==> src/rtl/rst_seq.sv <==
// Staged reset sequencer: synchronises the PLL-qualified reset, releases downstream
// reset domains in order, and handles soft-reset, watchdog and sticky reset cause.
module rst_seq #(
  parameter int NUM_STAGES     = 4,
  parameter int STAGE_GAP      = 16,
  parameter int SOFT_RST_PULSE = 32,
  parameter int SYNC_STAGES    = 2
) (
  input  logic                  clk_0_out,
  input  logic                  ext_rst_low_in,
  input  logic                  sys_rst_low_in,
  input  logic                  soft_rst_req_in,
  input  logic                  wdt_en_in,
  input  logic                  wdt_kick_in,
  input  logic [15:0]           wdt_timeout_in,
  input  logic                  rst_cause_clr_in,
  output logic [NUM_STAGES-1:0] stage_rst_low_out,
  output logic                  all_rst_done_out,
  output logic [2:0]            rst_cause_out
);

  // state   | meaning
  // HOLD    | all stages asserted, waiting for synchronised system reset release
  // RELEASE | releasing stages one per STAGE_GAP cycles, bit 0 first
  // RUN     | all stages released, watchdog may count
  // SOFT    | all stages held for SOFT_RST_PULSE cycles after soft/watchdog event
  localparam logic [1:0] ST_HOLD    = 2'd0;
  localparam logic [1:0] ST_RELEASE = 2'd1;
  localparam logic [1:0] ST_RUN     = 2'd2;
  localparam logic [1:0] ST_SOFT    = 2'd3;

  localparam int CNT_MAX = (STAGE_GAP > SOFT_RST_PULSE) ? STAGE_GAP : SOFT_RST_PULSE;
  localparam int CNT_W   = $clog2(CNT_MAX);
  localparam int IDX_W   = (NUM_STAGES > 1) ? $clog2(NUM_STAGES) : 1;
  localparam logic [CNT_W-1:0] GAP_TC   = CNT_W'(STAGE_GAP - 1);
  localparam logic [CNT_W-1:0] PULSE_TC = CNT_W'(SOFT_RST_PULSE - 1);
  localparam logic [IDX_W-1:0] LAST_IDX = IDX_W'(NUM_STAGES - 1);

  logic [SYNC_STAGES-1:0] sync_q;
  logic                   sync_rst_n;
  logic [1:0]             state_q, state_d;
  logic [CNT_W-1:0]       cnt_q, cnt_d;
  logic [IDX_W-1:0]       idx_q, idx_d;
  logic [NUM_STAGES-1:0]  stage_q, stage_d;
  logic                   done_q, done_d;
  logic [2:0]             cause_q, cause_d;
  logic [15:0]            wdt_q, wdt_d;
  logic                   wdt_counting, wdt_expire;

  assign sync_rst_n   = sync_q[SYNC_STAGES-1];
  assign wdt_counting = (state_q == ST_RUN) && wdt_en_in && (wdt_timeout_in != 16'd0);
  assign wdt_expire   = wdt_counting && !wdt_kick_in && (wdt_q == wdt_timeout_in - 16'd1);

  always_comb begin
    state_d = state_q;
    cnt_d   = cnt_q;
    idx_d   = idx_q;
    stage_d = stage_q;
    done_d  = done_q;
    cause_d = rst_cause_clr_in ? 3'b000 : cause_q;
    wdt_d   = (wdt_counting && !wdt_kick_in) ? wdt_q + 16'd1 : 16'd0;
    // Loss of the system reset overrides any soft/watchdog event on the same edge.
    if (!sync_rst_n && state_q != ST_HOLD) begin
      state_d    = ST_HOLD;
      stage_d    = '0;
      done_d     = 1'b0;
      cnt_d      = '0;
      idx_d      = '0;
      cause_d[0] = 1'b1;
    end else begin
      case (state_q)
        ST_HOLD: begin
          stage_d = '0;
          done_d  = 1'b0;
          if (sync_rst_n) begin
            state_d = ST_RELEASE;
            cnt_d   = '0;
            idx_d   = '0;
          end
        end
        ST_RELEASE: begin
          if (cnt_q == GAP_TC) begin
            cnt_d   = '0;
            stage_d = stage_q | (NUM_STAGES'(1) << idx_q);
            if (idx_q == LAST_IDX) begin
              state_d = ST_RUN;
              done_d  = 1'b1;
              idx_d   = '0;
            end else begin
              idx_d = idx_q + IDX_W'(1);
            end
          end else begin
            cnt_d = cnt_q + CNT_W'(1);
          end
        end
        ST_RUN: begin
          if (soft_rst_req_in || wdt_expire) begin
            state_d    = ST_SOFT;
            stage_d    = '0;
            done_d     = 1'b0;
            cnt_d      = '0;
            wdt_d      = 16'd0;
            cause_d[1] = cause_d[1] | soft_rst_req_in;
            cause_d[2] = cause_d[2] | wdt_expire;
          end
        end
        ST_SOFT: begin
          if (cnt_q == PULSE_TC) begin
            state_d = ST_RELEASE;
            cnt_d   = '0;
            idx_d   = '0;
          end else begin
            cnt_d = cnt_q + CNT_W'(1);
          end
        end
        default: state_d = ST_HOLD;
      endcase
    end
  end

  always_ff @(posedge clk_0_out or negedge ext_rst_low_in) begin
    if (!ext_rst_low_in) begin
      sync_q  <= '0;
      state_q <= ST_HOLD;
      cnt_q   <= '0;
      idx_q   <= '0;
      stage_q <= '0;
      done_q  <= 1'b0;
      cause_q <= 3'b001;
      wdt_q   <= 16'd0;
    end else begin
      sync_q  <= {sync_q[SYNC_STAGES-2:0], sys_rst_low_in};
      state_q <= state_d;
      cnt_q   <= cnt_d;
      idx_q   <= idx_d;
      stage_q <= stage_d;
      done_q  <= done_d;
      cause_q <= cause_d;
      wdt_q   <= wdt_d;
    end
  end

  assign stage_rst_low_out = stage_q;
  assign all_rst_done_out  = done_q;
  assign rst_cause_out     = cause_q;

endmodule
==> config.mk <==
export PLATFORM = asap7
export DESIGN_NAME = rst_seq
export DESIGN_NICKNAME = d
export VERILOG_FILES = /design/src/rtl/rst_seq.sv
export SDC_FILE = /design/constraint.sdc
export NUM_CORES = 1
export LEC_CHECK = 0
export BUFFER_PORTS_ARGS = -buffer_cell BUFx2_ASAP7_75t_R
export CAP_MARGIN = 20
export CORE_UTILIZATION = 63
export CORNER = BC
export DETAILED_ROUTE_END_ITERATION = 16
export HOLD_SLACK_MARGIN = 6.0
export MAX_ROUTING_LAYER = M5
export PLACE_DENSITY = 0.87
export RECOVER_POWER = 100
export SYNTH_ARGS = -nofsm -noshare
export SYNTH_HDL_FRONTEND = slang
export SYNTH_SLANG_ARGS = --single-unit
==> constraint.sdc <==
# times in ps, capacitances in fF
create_clock -name clk_0_out -period 660 [get_ports clk_0_out]
set_input_delay 99 -clock clk_0_out [delete_from_list [all_inputs] [get_ports clk_0_out]]
set_output_delay 99 -clock clk_0_out [all_outputs]
set_load 5 [all_outputs]
==> asap7_excerpts/config.mk <==
# From asap7/config.mk (excerpt)
# A value set with ?= is a default, which the design's own settings replace.
export DONT_USE_CELLS          = *x1p*_ASAP7* *xp*_ASAP7*
export DONT_USE_CELLS          += SDF* ICG*
export PLACE_DENSITY ?= 0.60
export MIN_ROUTING_LAYER       ?= M2
export MIN_CLK_ROUTING_LAYER   ?= M4
export MAX_ROUTING_LAYER       ?= M7
==> asap7_excerpts/tech.lef <==
# From asap7/lef/asap7_tech_1x_201209.lef (excerpt)
LAYER M1
  TYPE ROUTING ;
  DIRECTION VERTICAL ;
  PITCH 0.036 ;
  WIDTH 0.018 ;
END M1
LAYER M2
  TYPE ROUTING ;
  DIRECTION HORIZONTAL ;
  WIDTH 0.018 ;
  PITCH 0.045 0.036 ;
END M2
LAYER M3
  TYPE ROUTING ;
  DIRECTION VERTICAL ;
  PITCH 0.036 ;
  WIDTH 0.018 ;
END M3
LAYER M4
  TYPE ROUTING ;
  DIRECTION HORIZONTAL ;
  PITCH 0.048 ;
  WIDTH 0.024 ;
END M4
LAYER M5
  TYPE ROUTING ;
  DIRECTION VERTICAL ;
  PITCH 0.048 ;
  WIDTH 0.024 ;
END M5
LAYER M6
  TYPE ROUTING ;
  DIRECTION HORIZONTAL ;
  PITCH 0.064 ;
  WIDTH 0.032 ;
END M6
LAYER M7
  TYPE ROUTING ;
  DIRECTION VERTICAL ;
  PITCH 0.064 ;
  WIDTH 0.032 ;
  TYPE ROUTING ;
  DIRECTION VERTICAL ;
END M7
# From asap7/lef/asap7sc7p5t_28_R_1x_220121a.lef (excerpt)
SITE asap7sc7p5t
  CLASS CORE ;
  SIZE 0.054 BY 0.270 ;
END asap7sc7p5t
==> asap7_excerpts/setRC.tcl <==
# From asap7/setRC.tcl (excerpt)
# Resistance in kohm and capacitance in fF, per um of wire. Final timing uses extracted values instead.
set_layer_rc -layer M2 -resistance 4.62311E-02 -capacitance 1.84542E-01
set_layer_rc -layer M3 -resistance 3.63251E-02 -capacitance 1.53955E-01
set_layer_rc -layer M4 -resistance 2.03083E-02 -capacitance 1.89434E-01
set_layer_rc -layer M5 -resistance 1.93005E-02 -capacitance 1.71593E-01
set_layer_rc -layer M6 -resistance 1.18619E-02 -capacitance 1.76146E-01
set_layer_rc -layer M7 -resistance 1.25311E-02 -capacitance 1.47030E-01
set_wire_rc -signal -resistance 3.23151E-02 -capacitance 1.73323E-01
set_wire_rc -clock -resistance 5.13971E-02 -capacitance 1.44549E-01
==> asap7_excerpts/cells.lib <==
/* Excerpt of the cell library that the flow read, with its values unchanged. It holds, for a
   selection of cell families, the type with the most total area after synthesis of the first run.
   Some cells of the worst setup path after layout of the first run are included. Delay tables are
   given for some arcs of that path, cut to the rows and columns near its slews and loads. Further
   tables are examples, with their first few index points only. All files have the units and
   conditions of the first. Everything else is left out. */
/* asap7/lib/NLDM/asap7sc7p5t_AO_RVT_FF_nldm_211120.lib.gz */
library (asap7sc7p5t_AO_RVT_FF_nldm_211120) {
  delay_model : table_lookup;
  capacitive_load_unit (1,ff);
  leakage_power_unit : "1pW";
  time_unit : "1ps";
  voltage_unit : "1V";
  nom_temperature : 0;
  nom_voltage : 0.77;
  operating_conditions (PVT_0P77V_0C) {
    process : 1;
    temperature : 0;
    voltage : 0.77;
  }
  lu_table_template (delay_template_7x7_x1) {
    variable_1 : input_net_transition;
    variable_2 : total_output_net_capacitance;
  }
  cell (AO21x1_ASAP7_75t_R) {
    area : 0.08748;
    pin (Y) {
      direction : output;
      function : "(A1 * A2) + (B)";
      max_capacitance : 46.08;
      timing () {
        related_pin : "A2";
        timing_sense : positive_unate;
        timing_type : combinational;
        cell_rise (delay_template_7x7_x1) {
          index_1 ("20, 40");
          index_2 ("5.76, 11.52");
          values ( \
            "30.0145, 45.1426", \
            "32.9493, 48.1292" \
          );
        }
      }
    }
    pin (A1) {
      direction : input;
      capacitance : 0.620008;
      rise_capacitance : 0.620008;
      fall_capacitance : 0.611597;
    }
    pin (A2) {
      direction : input;
      capacitance : 0.634173;
      rise_capacitance : 0.634173;
      fall_capacitance : 0.634001;
    }
    pin (B) {
      direction : input;
      capacitance : 0.634463;
      rise_capacitance : 0.626818;
      fall_capacitance : 0.634463;
    }
  }
}
/* asap7/lib/NLDM/asap7sc7p5t_INVBUF_RVT_FF_nldm_220122.lib.gz */
library (asap7sc7p5t_INVBUF_RVT_FF_nldm_211120) {
  lu_table_template (delay_template_7x7_x1) {
    variable_1 : input_net_transition;
    variable_2 : total_output_net_capacitance;
  }
  cell (BUFx2_ASAP7_75t_R) {
    area : 0.0729;
    pin (Y) {
      direction : output;
      function : "A";
      max_capacitance : 92.16;
      timing () {
        related_pin : "A";
        timing_sense : positive_unate;
        timing_type : combinational;
        cell_fall (delay_template_7x7_x1) {
          index_1 ("5, 10");
          index_2 ("1.44, 2.88, 5.76, 11.52");
          values ( \
            "13.3951, 15.6055, 19.421, 26.363", \
            "15.033, 17.2451, 21.0313, 27.9712" \
          );
        }
      }
    }
    pin (A) {
      direction : input;
      capacitance : 0.577042;
      rise_capacitance : 0.577042;
      fall_capacitance : 0.576706;
    }
  }
}
/* asap7/lib/NLDM/asap7sc7p5t_OA_RVT_FF_nldm_211120.lib.gz */
library (asap7sc7p5t_OA_RVT_FF_nldm_211120) {
  lu_table_template (delay_template_7x7_x1) {
    variable_1 : input_net_transition;
    variable_2 : total_output_net_capacitance;
  }
  cell (OA21x2_ASAP7_75t_R) {
    area : 0.10206;
    pin (Y) {
      direction : output;
      function : "(A1 * B) + (A2 * B)";
      max_capacitance : 92.16;
      timing () {
        related_pin : "A2";
        timing_sense : positive_unate;
        timing_type : combinational;
        cell_rise (delay_template_7x7_x1) {
          index_1 ("5, 10, 20");
          index_2 ("1.44, 2.88");
          values ( \
            "15.2143, 17.7537", \
            "16.5926, 19.1316", \
            "19.3188, 21.8512" \
          );
        }
      }
    }
    pin (A1) {
      direction : input;
      capacitance : 0.618357;
      rise_capacitance : 0.61012;
      fall_capacitance : 0.618357;
    }
    pin (A2) {
      direction : input;
      capacitance : 0.64849;
      rise_capacitance : 0.64849;
      fall_capacitance : 0.648421;
    }
    pin (B) {
      direction : input;
      capacitance : 0.636321;
      rise_capacitance : 0.636321;
      fall_capacitance : 0.629252;
    }
  }
}
/* asap7/lib/NLDM/asap7sc7p5t_SIMPLE_RVT_FF_nldm_211120.lib.gz */
library (asap7sc7p5t_SIMPLE_RVT_FF_nldm_250407) {
  lu_table_template (delay_template_7x7) {
    variable_1 : input_net_transition;
    variable_2 : total_output_net_capacitance;
  }
  power_lut_template (power_template_7x7) {
    variable_1 : input_transition_time;
    variable_2 : total_output_net_capacitance;
  }
  cell (AND3x1_ASAP7_75t_R) {
    area : 0.08748;
    cell_leakage_power : 64.4823;
    leakage_power () {
      value : 64.4823;
    }
    pin (Y) {
      direction : output;
      function : "(A * B * C)";
      max_capacitance : 46.08;
    }
    pin (A) {
      direction : input;
      capacitance : 0.653322;
      rise_capacitance : 0.652422;
      fall_capacitance : 0.653322;
    }
    pin (B) {
      direction : input;
      capacitance : 0.612447;
      rise_capacitance : 0.612447;
      fall_capacitance : 0.601276;
    }
    pin (C) {
      direction : input;
      capacitance : 0.645417;
      rise_capacitance : 0.645417;
      fall_capacitance : 0.633478;
    }
  }
  cell (AND4x1_ASAP7_75t_R) {
    area : 0.10206;
    pin (Y) {
      direction : output;
      function : "(A * B * C * D)";
      max_capacitance : 46.08;
      timing () {
        related_pin : "C";
        timing_sense : positive_unate;
        timing_type : combinational;
        cell_rise (delay_template_7x7) {
          index_1 ("5, 10, 20");
          index_2 ("1.44, 2.88, 5.76");
          values ( \
            "24.1138, 28.9572, 37.3467", \
            "24.868, 29.7015, 38.0986", \
            "26.2972, 31.1271, 39.5331" \
          );
        }
      }
    }
    pin (A) {
      direction : input;
      capacitance : 0.65759;
      rise_capacitance : 0.656388;
      fall_capacitance : 0.65759;
    }
    pin (B) {
      direction : input;
      capacitance : 0.613859;
      rise_capacitance : 0.613859;
      fall_capacitance : 0.603316;
    }
    pin (C) {
      direction : input;
      capacitance : 0.612111;
      rise_capacitance : 0.612111;
      fall_capacitance : 0.600632;
    }
    pin (D) {
      direction : input;
      capacitance : 0.630056;
      rise_capacitance : 0.630056;
      fall_capacitance : 0.617848;
    }
  }
  cell (NAND2x1_ASAP7_75t_R) {
    area : 0.08748;
    cell_leakage_power : 73.0228;
    leakage_power () {
      value : 73.0228;
    }
    pin (Y) {
      direction : output;
      function : "(!A) + (!B)";
      max_capacitance : 46.08;
    }
    pin (A) {
      direction : input;
      capacitance : 1.07898;
      rise_capacitance : 1.07898;
      fall_capacitance : 1.04531;
    }
    pin (B) {
      direction : input;
      capacitance : 1.08055;
      rise_capacitance : 1.07894;
      fall_capacitance : 1.08055;
    }
  }
  cell (OR3x1_ASAP7_75t_R) {
    area : 0.08748;
    cell_leakage_power : 72.8067;
    leakage_power () {
      value : 72.8067;
    }
    pin (Y) {
      direction : output;
      function : "(A) + (B) + (C)";
      max_capacitance : 46.08;
    }
    pin (A) {
      direction : input;
      capacitance : 0.653695;
      rise_capacitance : 0.653695;
      fall_capacitance : 0.652467;
    }
    pin (B) {
      direction : input;
      capacitance : 0.613187;
      rise_capacitance : 0.60146;
      fall_capacitance : 0.613187;
    }
    pin (C) {
      direction : input;
      capacitance : 0.646268;
      rise_capacitance : 0.633163;
      fall_capacitance : 0.646268;
    }
  }
  cell (OR5x1_ASAP7_75t_R) {
    area : 0.11664;
    pin (Y) {
      direction : output;
      function : "(A) + (B) + (C) + (D) + (E)";
      max_capacitance : 46.08;
      timing () {
        related_pin : "C";
        timing_sense : positive_unate;
        timing_type : combinational;
        cell_fall (delay_template_7x7) {
          index_1 ("10, 20");
          index_2 ("2.88, 5.76, 11.52");
          values ( \
            "39.0094, 47.5047, 62.2355", \
            "40.7989, 49.2955, 64.0319" \
          );
        }
      }
    }
    pin (A) {
      direction : input;
      capacitance : 0.56734;
      rise_capacitance : 0.56734;
      fall_capacitance : 0.565436;
    }
    pin (B) {
      direction : input;
      capacitance : 0.522478;
      rise_capacitance : 0.511084;
      fall_capacitance : 0.522478;
    }
    pin (C) {
      direction : input;
      capacitance : 0.520474;
      rise_capacitance : 0.508527;
      fall_capacitance : 0.520474;
    }
    pin (D) {
      direction : input;
      capacitance : 0.52088;
      rise_capacitance : 0.508005;
      fall_capacitance : 0.52088;
    }
    pin (E) {
      direction : input;
      capacitance : 0.561649;
      rise_capacitance : 0.547954;
      fall_capacitance : 0.561649;
    }
  }
  cell (XNOR2x2_ASAP7_75t_R) {
    area : 0.16038;
    pin (Y) {
      direction : output;
      function : "(A * B) + (!A * !B)";
      max_capacitance : 92.16;
      timing () {
        related_pin : "A";
        timing_sense : non_unate;
        timing_type : combinational;
        cell_rise (delay_template_7x7) {
          index_1 ("10, 20, 40");
          index_2 ("1.44, 2.88");
          values ( \
            "21.8907, 24.1635", \
            "23.9129, 26.1828", \
            "26.8231, 29.0927" \
          );
        }
      }
    }
    pin (A) {
      direction : input;
      capacitance : 1.08224;
      rise_capacitance : 1.07583;
      fall_capacitance : 1.08224;
    }
    pin (B) {
      direction : input;
      capacitance : 1.01434;
      rise_capacitance : 1.01434;
      fall_capacitance : 0.918217;
    }
  }
  cell (XOR2x2_ASAP7_75t_R) {
    area : 0.16038;
    cell_leakage_power : 157.72;
    leakage_power () {
      value : 157.72;
    }
    pin (Y) {
      direction : output;
      function : "(A * !B) + (!A * B)";
      max_capacitance : 92.16;
      internal_power () {
        related_pin : "B";
        rise_power (power_template_7x7) {
          index_1 ("5, 10, 20");
          index_2 ("1.44, 2.88, 5.76");
          values ( \
            "1.3127, 1.32641, 1.34903", \
            "1.30027, 1.31675, 1.33465", \
            "1.29323, 1.30869, 1.32874" \
          );
        }
      }
    }
    pin (A) {
      direction : input;
      capacitance : 0.995826;
      rise_capacitance : 0.918719;
      fall_capacitance : 0.995826;
    }
    pin (B) {
      direction : input;
      capacitance : 1.08174;
      rise_capacitance : 1.08174;
      fall_capacitance : 1.0752;
    }
  }
}
/* asap7/lib/NLDM/asap7sc7p5t_SEQ_RVT_FF_nldm_220123.lib */
library (asap7sc7p5t_SEQ_RVT_FF_nldm_220123) {
  power_lut_template (passive_power_template_7x1) {
    variable_1 : input_transition_time;
  }
  cell (DFFASRHQNx1_ASAP7_75t_R) {
    area : 0.37908;
    leakage_power () {
      value : 190.671;
    }
    pin (QN) {
      direction : output;
      function : "IQN";
      max_capacitance : 46.08;
    }
    pin (CLK) {
      direction : input;
      capacitance : 0.503152;
      rise_capacitance : 0.503152;
      fall_capacitance : 0.502958;
      internal_power () {
        when : "(!D * !RESETN * !SETN * !QN)";
        rise_power (passive_power_template_7x1) {
          index_1 ("5, 10, 20");
          values ( \
            "0.3345, 0.32966, 0.324972" \
          );
        }
      }
    }
    pin (D) {
      direction : input;
      capacitance : 0.623429;
      rise_capacitance : 0.623429;
      fall_capacitance : 0.620511;
    }
    pin (RESETN) {
      direction : input;
      capacitance : 0.802909;
      rise_capacitance : 0.802909;
      fall_capacitance : 0.800303;
    }
    pin (SETN) {
      direction : input;
      capacitance : 1.16446;
      rise_capacitance : 1.16211;
      fall_capacitance : 1.16446;
    }
    ff (IQN,IQNN) {
      clear : "!SETN";
      clocked_on : "CLK";
      next_state : "!D";
      preset : "!RESETN";
    }
  }
}
# --- Word level (Yosys, flattened, before mapping) ---
# Cells that the tools add are included.
totals:
  mem_count: 0
  register_bits: 35
  input_bits: 23
  ramBits: 0
  latch_bits: 0
  rom_bits: 0
  output_inout_bits: 8
op_classes:
  n_mul: 0
  div_mod_pow: 0
  n_mux: 37
  n_lt_le_gt_ge: 0
  eq_ne: 12
  add_sub_neg: 4
  n_bitwise: 3
  shifts: 1
  reduce_logical: 19
op_table:
  columns: ["op", "n"]
  rows:
  - ["16-bit 2-to-1 mux", 4]
  - ["2-bit 2-to-1 mux", 14]
  - ["5-bit 2-to-1 mux", 5]
  - ["5-bit case mux with 4 select lines", 1]
  - ["16-bit by 1-bit adder with 16-bit output (second input constant)", 1]
  - ["16-bit == test", 1]
  - ["16-bit nonzero test", 1]
  - ["16-bit by 1-bit subtractor with 16-bit output (second input constant)", 1]
  - ["4-bit 2-to-1 mux", 3]
  - ["3-bit != test (second input constant)", 4]
  - ["4-bit case mux with 3 select lines", 1]
  - ["2-bit case mux with 4 select lines", 1]
  - ["4-bit AND reduction", 2]
  - ["4-bit nonzero test", 2]
  - ["2-bit == test (second input constant)", 3]
  - ["2-bit case mux with 3 select lines", 1]
  - ["5-bit by 1-bit adder with 5-bit output (second input constant)", 1]
  - ["5-bit by 4-bit == test with 1-bit output (second input constant)", 1]
  - ["5-bit == test (second input constant)", 1]
  - ["1-bit logical AND", 5]
  - ["1-bit 2-to-1 mux", 5]
  - ["5-bit AND reduction", 1]
  - ["4-bit bitwise OR", 1]
  - ["2-bit nonzero test", 2]
  - ["12 further kinds", 14]

# --- Depth between registers and ports, before layout ---
# Gate-level depths: netlist of the first run.
logic_depth:
  word_depth: 9
  ltp_mapped: 11
  mapped_depth_nobuf: 8

# --- Worst setup path before layout of the first run ---
# No wires, ideal clock.
synth_timing:
  path_kind: "input to register"
  startpoint: "input port wdt_timeout_in[8]"
  endpoint: "register stage_q[2] (netlist: stage_rst_low_out[2])"
  path_slack_ps: 322.3
  t_arrival_ps: 323.0
  setup_time_ps: 14.7
  t_required_ps: 645.3
  cell_stages: 9
  path_buffers: 1
  path_cell_list: "BUFx3 OR4x1 OR4x1 XNOR2x2 OA21x2 AND4x1 AO21x1 AND5x1 OA21x2"
synth_between:
  elab_chain_len: 7
  word_cells_on_any_way: 9
  classes_between: "1 x add/sub; 2 x eq/ne; 6 x reduce/logical"
synth_rtl:
  columns: ["element", "line_no", "source"]
  rows:
  - ["from (decl)", "15", "input logic [15:0] wdt_timeout_in,"]
  - ["parallel branches: the longest is 3 deep, another holds 16-bit by 1-bit subtractor with 16-bit output", null, null]
  - ["1-bit logical AND *", "52", "assign wdt_expire = wdt_counting && !wdt_kick_in && (wdt_q == wdt_timeout_in - 16'd1);"]
  - ["1-bit logical OR *", "97", "if (soft_rst_req_in || wdt_expire) begin"]
  - ["3-bit by 1-bit != test with 1-bit output (no line) *", null, null]
  - ["3-bit AND reduction (no line) *", null, null]
  - ["to (signal assigned)", "136", "stage_q <= stage_d;"]
  - ["to (decl)", "44", "logic [NUM_STAGES-1:0] stage_q, stage_d;"]
# Mark *: on every way between the ends.
# A chain may end at the register's enable or synchronous reset.

# --- Final worst setup path of the first run ---
layout_timing:
  startpoint: "input port wdt_timeout_in[0]"
  endpoint: "register stage_q[2] (netlist: stage_rst_low_out[2])"
# The elaborated chain is that of the path after synthesis.

# --- Cells and area after synthesis of the first run, for the excerpt's cell types ---
synth_cells_by_type:
  columns: ["lib_cell", "n", "area_um2"]
  rows:
  - ["DFFASRHQNx1", 35, 13.268]
  - ["XOR2x2", 13, 2.085]
  - ["AND3x1", 22, 1.925]
  - ["XNOR2x2", 10, 1.604]
  - ["NAND2x1", 18, 1.575]
  - ["OR3x1", 18, 1.575]
  - ["OA21x2", 9, 0.919]
  - ["AND4x1", 8, 0.816]
  - ["AO21x1", 8, 0.700]
  - ["OR5x1", 2, 0.233]
  - ["BUFx2", 1, 0.073]
  - ["other types (21)", 86, 7.684]
  - ["total", 230, 32.455]

# --- Worst setup path after layout of the first run, arc by arc ---
# Loads are pin plus wire capacitance. Wire resistance can move a delay away from a plain table lookup.
layout_launch:
  path_kind: "input to register"
  input_arrival_ps: 99.0
layout_arcs:
  columns: ["lib_cell", "pins", "edges", "input_wire_delay_ps", "in_slew_ps", "fanout", "load_fF", "arc_delay_ps"]
  rows:
  - ["BUFx2", "A->Y", "fall->fall", 0.0, 0.1, 6, 4.26, 15.6]
  - ["OR5x1", "C->Y", "fall->fall", 0.5, 14.6, 4, 3.19, 40.6]
  - ["OR4x1", "B->Y", "fall->fall", 0.4, 24.9, 4, 3.86, 37.9]
  - ["XNOR2x2", "A->Y", "fall->rise", 0.4, 26.7, 1, 0.68, 23.7]
  - ["OA21x2", "B->Y", "rise->rise", 0.0, 6.9, 1, 0.77, 15.4]
  - ["AND4x1", "C->Y", "rise->rise", 0.1, 6.8, 3, 2.69, 28.5]
  - ["AO21x1", "A2->Y", "rise->rise", 0.2, 22.3, 7, 6.02, 30.6]
  - ["AND5x1", "C->Y", "rise->rise", 0.4, 40.1, 1, 0.68, 33.2]
  - ["OA21x2", "A2->Y", "rise->rise", 0.0, 12.6, 1, 0.65, 15.9]
layout_path_end:
  t_arrival_ps: 342.5
  t_required_ps: 685.7
  path_slack_ps: 343.2

==> impl_metrics.yaml, run 1 <==
detailed_routing:
  highest_layer: "M5"
  drt_iter0_markers: 38
  wl_m3_um: 278
  m4WireLength_um: 52
  post_drt_wl_per_cell_um: 1.60
  postRouteWirelength_um: 557
  drtAntennaViolNets: 0
  vias_per_cell: 6.52
  vias: 2269
  firstDrtPassIters: 2
  drc: 0
  m2_length_um: 209
yosys:
  synth-xor-area-share_pct: 11.9
  yosysUniqueCellTypes: 32
  syn_inst: 230
  synth_comb_area_leader: "simple AND/OR/NAND/NOR gates"
  syn_area_um2: 32.5
  async_reset_ff_share_pct: 100
  synthFlopType: "DFFASRHQNx1"
  synth_seq_cells: 35
  seq_area_frac_synth_pct: 40.9
  syn_avg_cell_area_um2: 0.141
  synth_simple_gate_area_share_pct: 29.3
  yosys_warnings: 1
  synth-compound-area-share_pct: 12.0
  synth_fa_ha_area_share_pct: 0.404
cells_and_area:
  diodes: 0
  fin_area_um2: 37.6
  mostFrequentLayoutCells: "36 x BUFx2, 35 x DFFASRHQNx1, 35 x TIEHIx1, 25 x INVx1, 22 x AND3x1"
  area_delta_synth_final_pct: 15.9
  finalNetCount: 318
  layout_commonest_cell: "BUFx2"
  drive_above_1_share_pct: 31.4
floorplan:
  core_um2: 50.0
  die_h_um: 9.18
  row_count: 26
  die_area_um2: 84.2
  fp.dieW_um: 9.18
  initial_core_util_pct: 64.9
  ios: 31
clock_network:
  cts_max_level: 2
  cts_sinks: 35
  cts_buffers: 5
  clk-insertion-delay-late_ps: 39
  cts_tree: "done"
  postCtsSetupRepairBufs: 0
  cts_hold_buf: 0
  clock-root-buffer: "BUFx2"
  clockBufferDepth: 2
  clkSlewWorstSetupHoldPaths_ps: 24
  post_cts_resized: 0
pwr:
  power_density_nw_per_um2: 5420
  irDropWorstVdd_v: 0.00141
  total_leakage_power_nw: 18.7
  power_mw: 0.204
sta:
  slew_violations: 0
  timing.fmax_mhz: 3160
  tns_ps: 0
  min_period_ps: 317
  hold_viol_final: 0
  post-route-period-util_pct: 48.0
  finalWorstSetupSlack_ps: 343
  max-slew-margin-rel_pct: 65.8
  tightest_slew_ps: 109
  fin_hold_ws_ps: 31.5
  rsz0062_at_grt: "false"
  setup_violations: 0
  skew_ps: 4.07
setup_path:
  cp.arrival_ps: 343
  crit_required_ps: 686
  start_kind: "input pin"
  crit_type: "in2reg"
  crit_fanout: 7
  worst_setup_path_end_kind: "flip-flop"
placement:
  place.gp.congestion: 0.554
  io_buffer_count: 30
  dp_hpwl_um: 437
  dp_slack_ps: 304
  place_area_um2: 37.0
grt:
  grt_start_max_net_pins: 36
  grtUsageTotal_pct: 11.0
  first_global_vias: 2073
  grt_pass1_wl_um: 940
  overflow: 0
run:
  maxCapViolCount: 0
worst_hold_path:
  min-delay-path-class: "reg2reg"
status:
  status: "complete, no violations"
[cell families (layout without fill, tap and decap cells)]
family | Yosys count | count (layout)
AOI/OAI and AO/OA | 36 | 36
xor gates and xnor gates | 24 | 24
buffers and inverters | 31 | 63
adders and majority gates | 1 | 1
DFF | 35 | 35
and+or+nand+nor | 102 | 102
other | 1 | 35
[through the flow]
step | utilization (%) | std cells
CTS | 75.1 | 348
detailed placement | 74.0 | 340
floorplan | - | 264
finish | 75.1 | 348
global placement | 74.0 | 340
global route | 75.1 | 348
[synthesized netlist by cell type, types with 2 or more instances]
cell type,number,share of area [%]
AND2x2,7,1.9
AND3x1,22,5.9
AND4x1,8,2.5
AND5x1,2,0.72
AO21x1,8,2.2
AOI21x1,2,0.72
BUFx3,3,0.81
BUFx6f,2,0.90
DFFASRHQNx1,35,41
INVx1,25,3.4
NAND2x1,18,4.9
NOR2x1,2,0.54
OA211x2,5,1.8
OA21x2,9,2.8
OAI21x1,8,2.9
OR2x2,9,2.4
OR3x1,18,4.9
OR4x1,11,3.5
OR5x1,2,0.72
XNOR2x2,10,4.9
XOR2x2,13,6.4
[critical path: stages]
cell     delay [ps]
BUFx2            16
OR5x1            41
OR4x1            38
XNOR2x2          24
OA21x2           15
AND4x1           28
AO21x1           31
AND5x1           33
OA21x2           16
[where the power goes]
group	switching, mW	internal [mW]	total, mW	leakage (nW)
Combinational	0.0452	0.0375	0.0827	14.8
Clock	0.0280	0.0138	0.0419	0.359
Sequential	0.0131	0.0660	0.0791	3.61
[final timing paths]
kind | startpoint | endpoint | slack [ps] | depth (start not counted)
worst max-delay path | wdt_timeout_in[0] | stage_rst_low_out[2] | 343 | 9
worst min-delay path | sync_q[0] | sync_q[1] | 32 | 1
worst max register to register | wdt_q[0] | wdt_q[15] | 345 | 8
worst min register to register | sync_q[0] | sync_q[1] | 32 | 1
max in group asynchronous | ext_rst_low_in | rst_cause_out[0] | 539 | 1
min in group asynchronous | ext_rst_low_in | rst_cause_out[1] | 75 | 1
[area by class of cell]
class	count	area [um^2]
Inverter	25	1.09
Fill cell	284	12.4
Multi-Input combinational cell	163	17.4
Sequential cell	35	13.3
Tap cell	52	1.52
Clock buffer	6	0.437
Tie cell	35	1.53
Clock inverter	2	0.146
Timing Repair Buffer	30	2.19
[registers in the layout, indices dropped and copies added, names as in the netlist]
| signal | cells |
|---|---|
| rst_cause_out | 3 |
| all_rst_done_out | 1 |
| stage_rst_low_out | 4 |
| sync_q | 2 |
| idx_q | 2 |
| state_q | 2 |
| wdt_q | 16 |
| cnt_q | 5 |
[routing by layer]
| layer | vias to the layer above | GRT usage [%] |
|---|---|---|
| M7 | - | - |
| M6 | 0 | - |
| M5 | 0 | 2.55 |
| M4 | 19 | 2.06 |
| M3 | 119 | 16.7 |
| M2 | 1241 | 19.8 |
| M1 | 890 | - |
No activity file was read; power rests on OpenSTA's default activity.
==> run 2: changes to the inputs <==
CORE_UTILIZATION = 58   (was 63)
PLACE_DENSITY = 0.81   (was 0.87)
clock period = 320 ps   (was 660 ps; I/O delays follow)
==> impl_metrics.yaml, run 2 (synthesized netlist as in run 1, its figures left out) <==
grt:
  first_global_vias: 2157
  grt_start_max_net_pins: 36
  grtUsageTotal_pct: 10.7
  overflow: 0
  grt_pass1_wl_um: 942
floorplan:
  fp.dieW_um: 9.48
  ios: 31
  row_count: 27
  die_h_um: 9.48
  initial_core_util_pct: 59.7
  die_area_um2: 89.9
  core_um2: 54.3
setup_path:
  cp.arrival_ps: 313
  crit_fanout: 4
  crit_path_end: "wdt_q[15]"
  worst_setup_path_end_kind: "flip-flop"
  slowest_delay_ps: 56
  startpoint: "wdt_q[2]"
  r2r_cells: 8
  crit_type: "reg2reg"
  start_kind: "flip-flop"
  crit_path_cell_trace: "OR5x1 > OR4x1 > OR4x1 > OR2x2 > OR3x1 > OR2x2 > XOR2x2 > AND2x4"
  r2r_setup_slack_ps: 34
  reg2reg_from: "wdt_q[2]"
  crit_slowest_cell: "DFFASRHQNx1"
  crit_required_ps: 347
  worstReg2RegEnd: "wdt_q[15]"
cells_and_area:
  fin_area_um2: 38.3
  drive_above_1_share_pct: 32.8
  largest-register: "wdt_q"
  diodes: 0
  largest_reg_flops: 16
  mostFrequentLayoutCells: "37 x BUFx2, 35 x DFFASRHQNx1, 35 x TIEHIx1, 25 x INVx1, 22 x AND3x1"
  layout_commonest_cell: "BUFx2"
  finalNetCount: 324
  area_delta_synth_final_pct: 18.1
  fin_util_pct: 70.6
worst_hold_path:
  min-delay-path-class: "in2reg"
pwr:
  power_density_nw_per_um2: 11500
  internal_power_mw: 0.263
  irDropWorstVdd_v: 0.00249
  switching_share_pct: 40.2
  switchingPower_mw: 0.177
  share_comb_of_total_power_pct: 39.0
  clock_power_share_pct: 24.2
  power_frac_seq_pct: 36.8
  total_leakage_power_nw: 19.7
sta:
  timing.fmax_mhz: 3500
  hold_viol_final: 0
  rsz0062_at_grt: "false"
  tns_ps: 0
  setup_violations: 0
  min_period_ps: 286
  skew_ps: 3.58
  slew_violations: 0
  fin_hold_ws_ps: 17.9
  max-slew-margin-rel_pct: 63.2
  post-route-period-util_pct: 89.3
  tightest_slew_ps: 118
clock_network:
  clkSlewWorstSetupHoldPaths_ps: 23
  postCtsSetupRepairBufs: 0
  cts_sinks: 35
  clock-root-buffer: "BUFx2"
  post_cts_resized: 0
  cts_tree: "done"
  cts_buffers: 5
  cts_hold_buf: 1
  clockBufferDepth: 2
  cts_max_level: 2
  clk-insertion-delay-late_ps: 39
detailed_routing:
  postRouteWirelength_um: 561
  vias: 2325
  firstDrtPassIters: 4
  drtAntennaViolNets: 0
  post_drt_wl_per_cell_um: 1.58
  drc: 0
  drt_iter0_markers: 30
  vias_per_cell: 6.53
placement:
  place.gp.congestion: 0.593
  place_area_um2: 37.5
  dp_hpwl_um: 440
  io_buffer_count: 30
run:
  maxCapViolCount: 0
status:
  status: "complete, no violations"
==> run 2: changes by cell type in the layout (fill, tap and decap cells not counted) <==
cell | previous run | this run
INVx3 | 2 | 0
BUFx2 | 36 | 37
BUFx12 | 0 | 1
INVx4 | 0 | 1
BUFx3 | 0 | 5
==> run 2: power groups by stage <==
stage	clock (mW)	combinational, mW	sequential [mW]
after floorplan	0	0.151	0.157
after global placement	0	0.169	0.165
after detailed placement	0	0.171	0.166
after CTS	0.108	0.172	0.162
after global routing	0.112	0.179	0.164
final	0.106	0.171	0.162
==> run 2: worst min path at each step <==
stage / from / to / slack (ps) / depth (start not counted)
after floorplan: ext_rst_low_in / rst_cause_out[0] / 22 / 0
after global placement: sync_q[0] / sync_q[1] / 31 / 1
after detailed placement: sync_q[0] / sync_q[1] / 32 / 1
after CTS: sys_rst_low_in / sync_q[0] / 17 / 2
after global routing: sys_rst_low_in / sync_q[0] / 16 / 2
final: sys_rst_low_in / sync_q[0] / 18 / 2
==> run 2: per-layer routing <==
metal | track usage, % | vias up | part of all wire, % | wire [um]
M1 | - | 903 | - | -
M2 | 18.8 | 1276 | 40 | 223
M3 | 16.0 | 127 | 48 | 271
M4 | 2.11 | 19 | 8.9 | 50
M5 | 3.36 | 0 | 2.9 | 16
M6 | - | 0 | 0 | 0
M7 | - | - | 0 | 0
==> run 2: final cells by class <==
class / count / area [um^2]
clock buffers: 7 / 0.671
clock inverters: 1 / 0.0875
fillers: 294 / 16.0
inverters: 25 / 1.09
multi-input cells: 163 / 17.4
flip-flops and latches: 35 / 13.3
well taps: 54 / 1.57
tie cells: 35 / 1.53
repair buffers: 36 / 2.70
==> run 2: critical path, delay by kind of cell (launching register included) <==
kind,cells,cell delay [ps]
XOR/XNOR,1,25
AND/OR/NAND/NOR,7,192
flip-flops,1,56
==> run 2: metrics by stage <==
step / cells / total power, mW / worst slack (ps)
2_1_floorplan: 264 / 0.308 / 30.6
3_3_place_gp: 347 / 0.334 / 17.5
3_5_place_dp: 347 / 0.336 / 13.8
4_1_cts: 356 / 0.441 / 35.4
5_1_grt: 356 / 0.455 / 28.7
6_report: 356 / 0.439 / 34.4
==> run 3: changes to the inputs <==
ABC_AREA = 1   (was unset)
CORE_UTILIZATION = 48   (was 58)
PLACE_DENSITY = 0.68   (was 0.81)
==> impl_metrics.yaml, run 3 <==
grt:
  grtUsageTotal_pct: 8.77
  grt_start_max_net_pins: 36
  first_global_vias: 2667
  grt_pass1_wl_um: 1190
  overflow: 0
pwr:
  share_comb_of_total_power_pct: 46.3
  total_leakage_power_nw: 27.3
  switching_share_pct: 43.6
  clock_power_share_pct: 22.1
  internal_power_mw: 0.301
  power_density_nw_per_um2: 10600
  switchingPower_mw: 0.233
  irDropWorstVdd_v: 0.00374
  power_frac_seq_pct: 31.6
yosys:
  synth_seq_cells: 35
  syn_inst: 337
  yosys_warnings: 1
  synth.top_cells.by_area: "DFFASRHQNx1 30%, XOR2x2 10%, NOR2x1 9.8%, NAND2x1 8.3%, NOR2x2 6.5%"
  yosysMostFrequentCell: "INVx1"
  yosysUniqueCellTypes: 25
  syn_area_um2: 44.5
  seq_area_frac_synth_pct: 29.8
  synth_common_cells: "53 x INVx1, 50 x NOR2x1, 42 x NAND2x1"
  synth_top_area_share_pct: 29.8
  yosysTopAreaCell: "DFFASRHQNx1"
  syn_avg_cell_area_um2: 0.132
  synthFlopType: "DFFASRHQNx1"
  async_reset_ff_share_pct: 100
sta:
  tightest_slew_ps: 119
  slew_violations: 0
  min_period_ps: 265
  rsz0062_at_grt: "false"
  post-route-period-util_pct: 82.9
  skew_ps: 4.81
  setup_violations: 0
  hold_viol_final: 0
  max-slew-margin-rel_pct: 62.8
  finalWorstSetupSlack_ps: 54.6
  timing.fmax_mhz: 3770
  tns_ps: 0
cells_and_area:
  diodes: 0
  largest_reg_flops: 16
  layout_commonest_cell: "NOR2x1"
  finalNetCount: 431
  fill_cells: 534
  area_delta_synth_final_pct: 13.4
  drive_above_1_share_pct: 30.6
  largest-register: "wdt_q"
  final_cells: 479
  mostFrequentLayoutCells: "55 x NOR2x1, 53 x INVx1, 43 x NAND2x1, 37 x BUFx2"
placement:
  dp_cells: 470
  dp_slack_ps: 32.5
  place.gp.congestion: 0.528
  io_buffer_count: 30
  dp_hpwl_um: 583
setup_path:
  crit_path_cell_trace: "INVx1 > OR4x1 > AOI21x1 > INVx1 > NOR2x1 > NAND2x1 > NOR2x2 > NAND2x1 > NOR2x1 > NOR2x2 > NAND2x2 > BUFx2 > NOR2x1"
  crit_fanout: 6
  slowest_delay_ps: 60
  cpMostUsedCell: "NOR2x1"
  crit_slowest_cell: "DFFASRHQNx1"
  start_kind: "flip-flop"
  crit_required_ps: 346
  crit_type: "reg2reg"
  cp.arrival_ps: 291
  r2r_cells: 13
  worst_setup_path_end_kind: "flip-flop"
clock_network:
  clockBufferDepth: 2
  cts_sinks: 35
  clock-root-buffer: "BUFx2"
  cts_max_level: 2
  clk-insertion-delay-late_ps: 40
  postCtsSetupRepairBufs: 0
  cts_buffers: 5
  cts_tree: "done"
  clkSlewWorstSetupHoldPaths_ps: 28
floorplan:
  core_um2: 90.3
  ios: 31
  die_area_um2: 135
  initial_core_util_pct: 49.3
  row_count: 35
  fp.dieW_um: 11.6
  die_h_um: 11.6
worst_hold_path:
  min-delay-path-class: "in2reg"
  holdPathStages: 2
run:
  maxCapViolCount: 0
detailed_routing:
  vias_per_cell: 5.57
  drt_iter0_markers: 48
  drtAntennaViolNets: 0
  vias: 2670
  drc: 0
  firstDrtPassIters: 3
  postRouteWirelength_um: 697
  post_drt_wl_per_cell_um: 1.46
status:
  status: "complete, no violations"
[run 3: changes by cell type after synthesis, moves of 10 or more]
cell / before / now
NAND2x1: 18 / 42
INVx1: 25 / 53
AND3x1: 22 / 6
NOR2x2: 0 / 20
NAND3x1: 1 / 11
XOR2x2: 13 / 29
OR3x1: 18 / 1
NOR2x1: 2 / 50
[run 3: layout make-up]
type / instances / area (um^2) / share of cell area [%]
multi-input cells: 245 / 28.0 / 55.5
flip-flops and latches: 35 / 13.3 / 26.3
repair buffers: 33 / 2.48 / 4.91
inverters: 53 / 2.32 / 4.59
well taps: 70 / 2.04 / 4.04
tie cells: 35 / 1.53 / 3.03
clock buffers: 7 / 0.773 / 1.53
clock inverters: 1 / 0.0729 / 0.144
[run 3: routing by layer]
layer | wire, um | up-vias | global-route usage, %
M1 | - | 1122 | -
M2 | 268 | 1454 | 14.0
M3 | 374 | 69 | 15.1
M4 | 30 | 25 | 1.63
M5 | 23 | 0 | 1.74
M6 | 0 | 0 | -
M7 | 0 | - | -
[run 3: power by group through the flow]
stage | registers [mW] | logic [mW] | clock network [mW]
4_1_cts | 0.169 | 0.250 | 0.119
5_1_grt | 0.171 | 0.259 | 0.124
3_3_place_gp | 0.172 | 0.247 | 0
6_report | 0.168 | 0.247 | 0.118
2_1_floorplan | 0.169 | 0.213 | 0
3_5_place_dp | 0.172 | 0.249 | 0
[run 3: path summary, 6_finish.rpt]
kind,endpoint,slack [ps],from
min reg2reg,sync_q[1],31,sync_q[0]
min,sync_q[0],16,sys_rst_low_in
max,wdt_q[1],55,state_q[0]
min in group asynchronous,cnt_q[1],23,ext_rst_low_in
max reg2reg,wdt_q[1],55,state_q[0]
max in group asynchronous,rst_cause_out[0],249,ext_rst_low_in
[run 3: what timing repair did]
action / in CTS / in global routing
endpoints found under the hold margin: 1 / 0
hold buffers: 1 / 0
resized for setup: 0 / 0
[run 3: critical path: cells and delay by family (launching register included)]
family	cells	cell delay [ps]
AO/OA/AOI/OAI	1	11
buffers and inverters	3	60
flip-flops	1	59
AND/OR/NAND/NOR	9	116
[run 3: cell families after synthesis]
logic type | share of synthesized area [%]
other cells | 0.0982
compound gates | 9.40
buf+inv | 6.39
simple gates | 37.6
flops | 29.8
xor+xnor | 16.7
[run 3: through the flow]
step           area, um^2  hold WS (ps)  power, mW  util [%]
3_3_place_gp         50.0          31.2      0.420      55.3
2_1_floorplan        46.0          22.2      0.382         -
3_5_place_dp         50.0          31.9      0.421      55.3
4_1_cts              50.9          15.7      0.537      56.3
6_report             50.5          16.4      0.534      55.9
5_1_grt              50.5          14.4      0.555      55.9
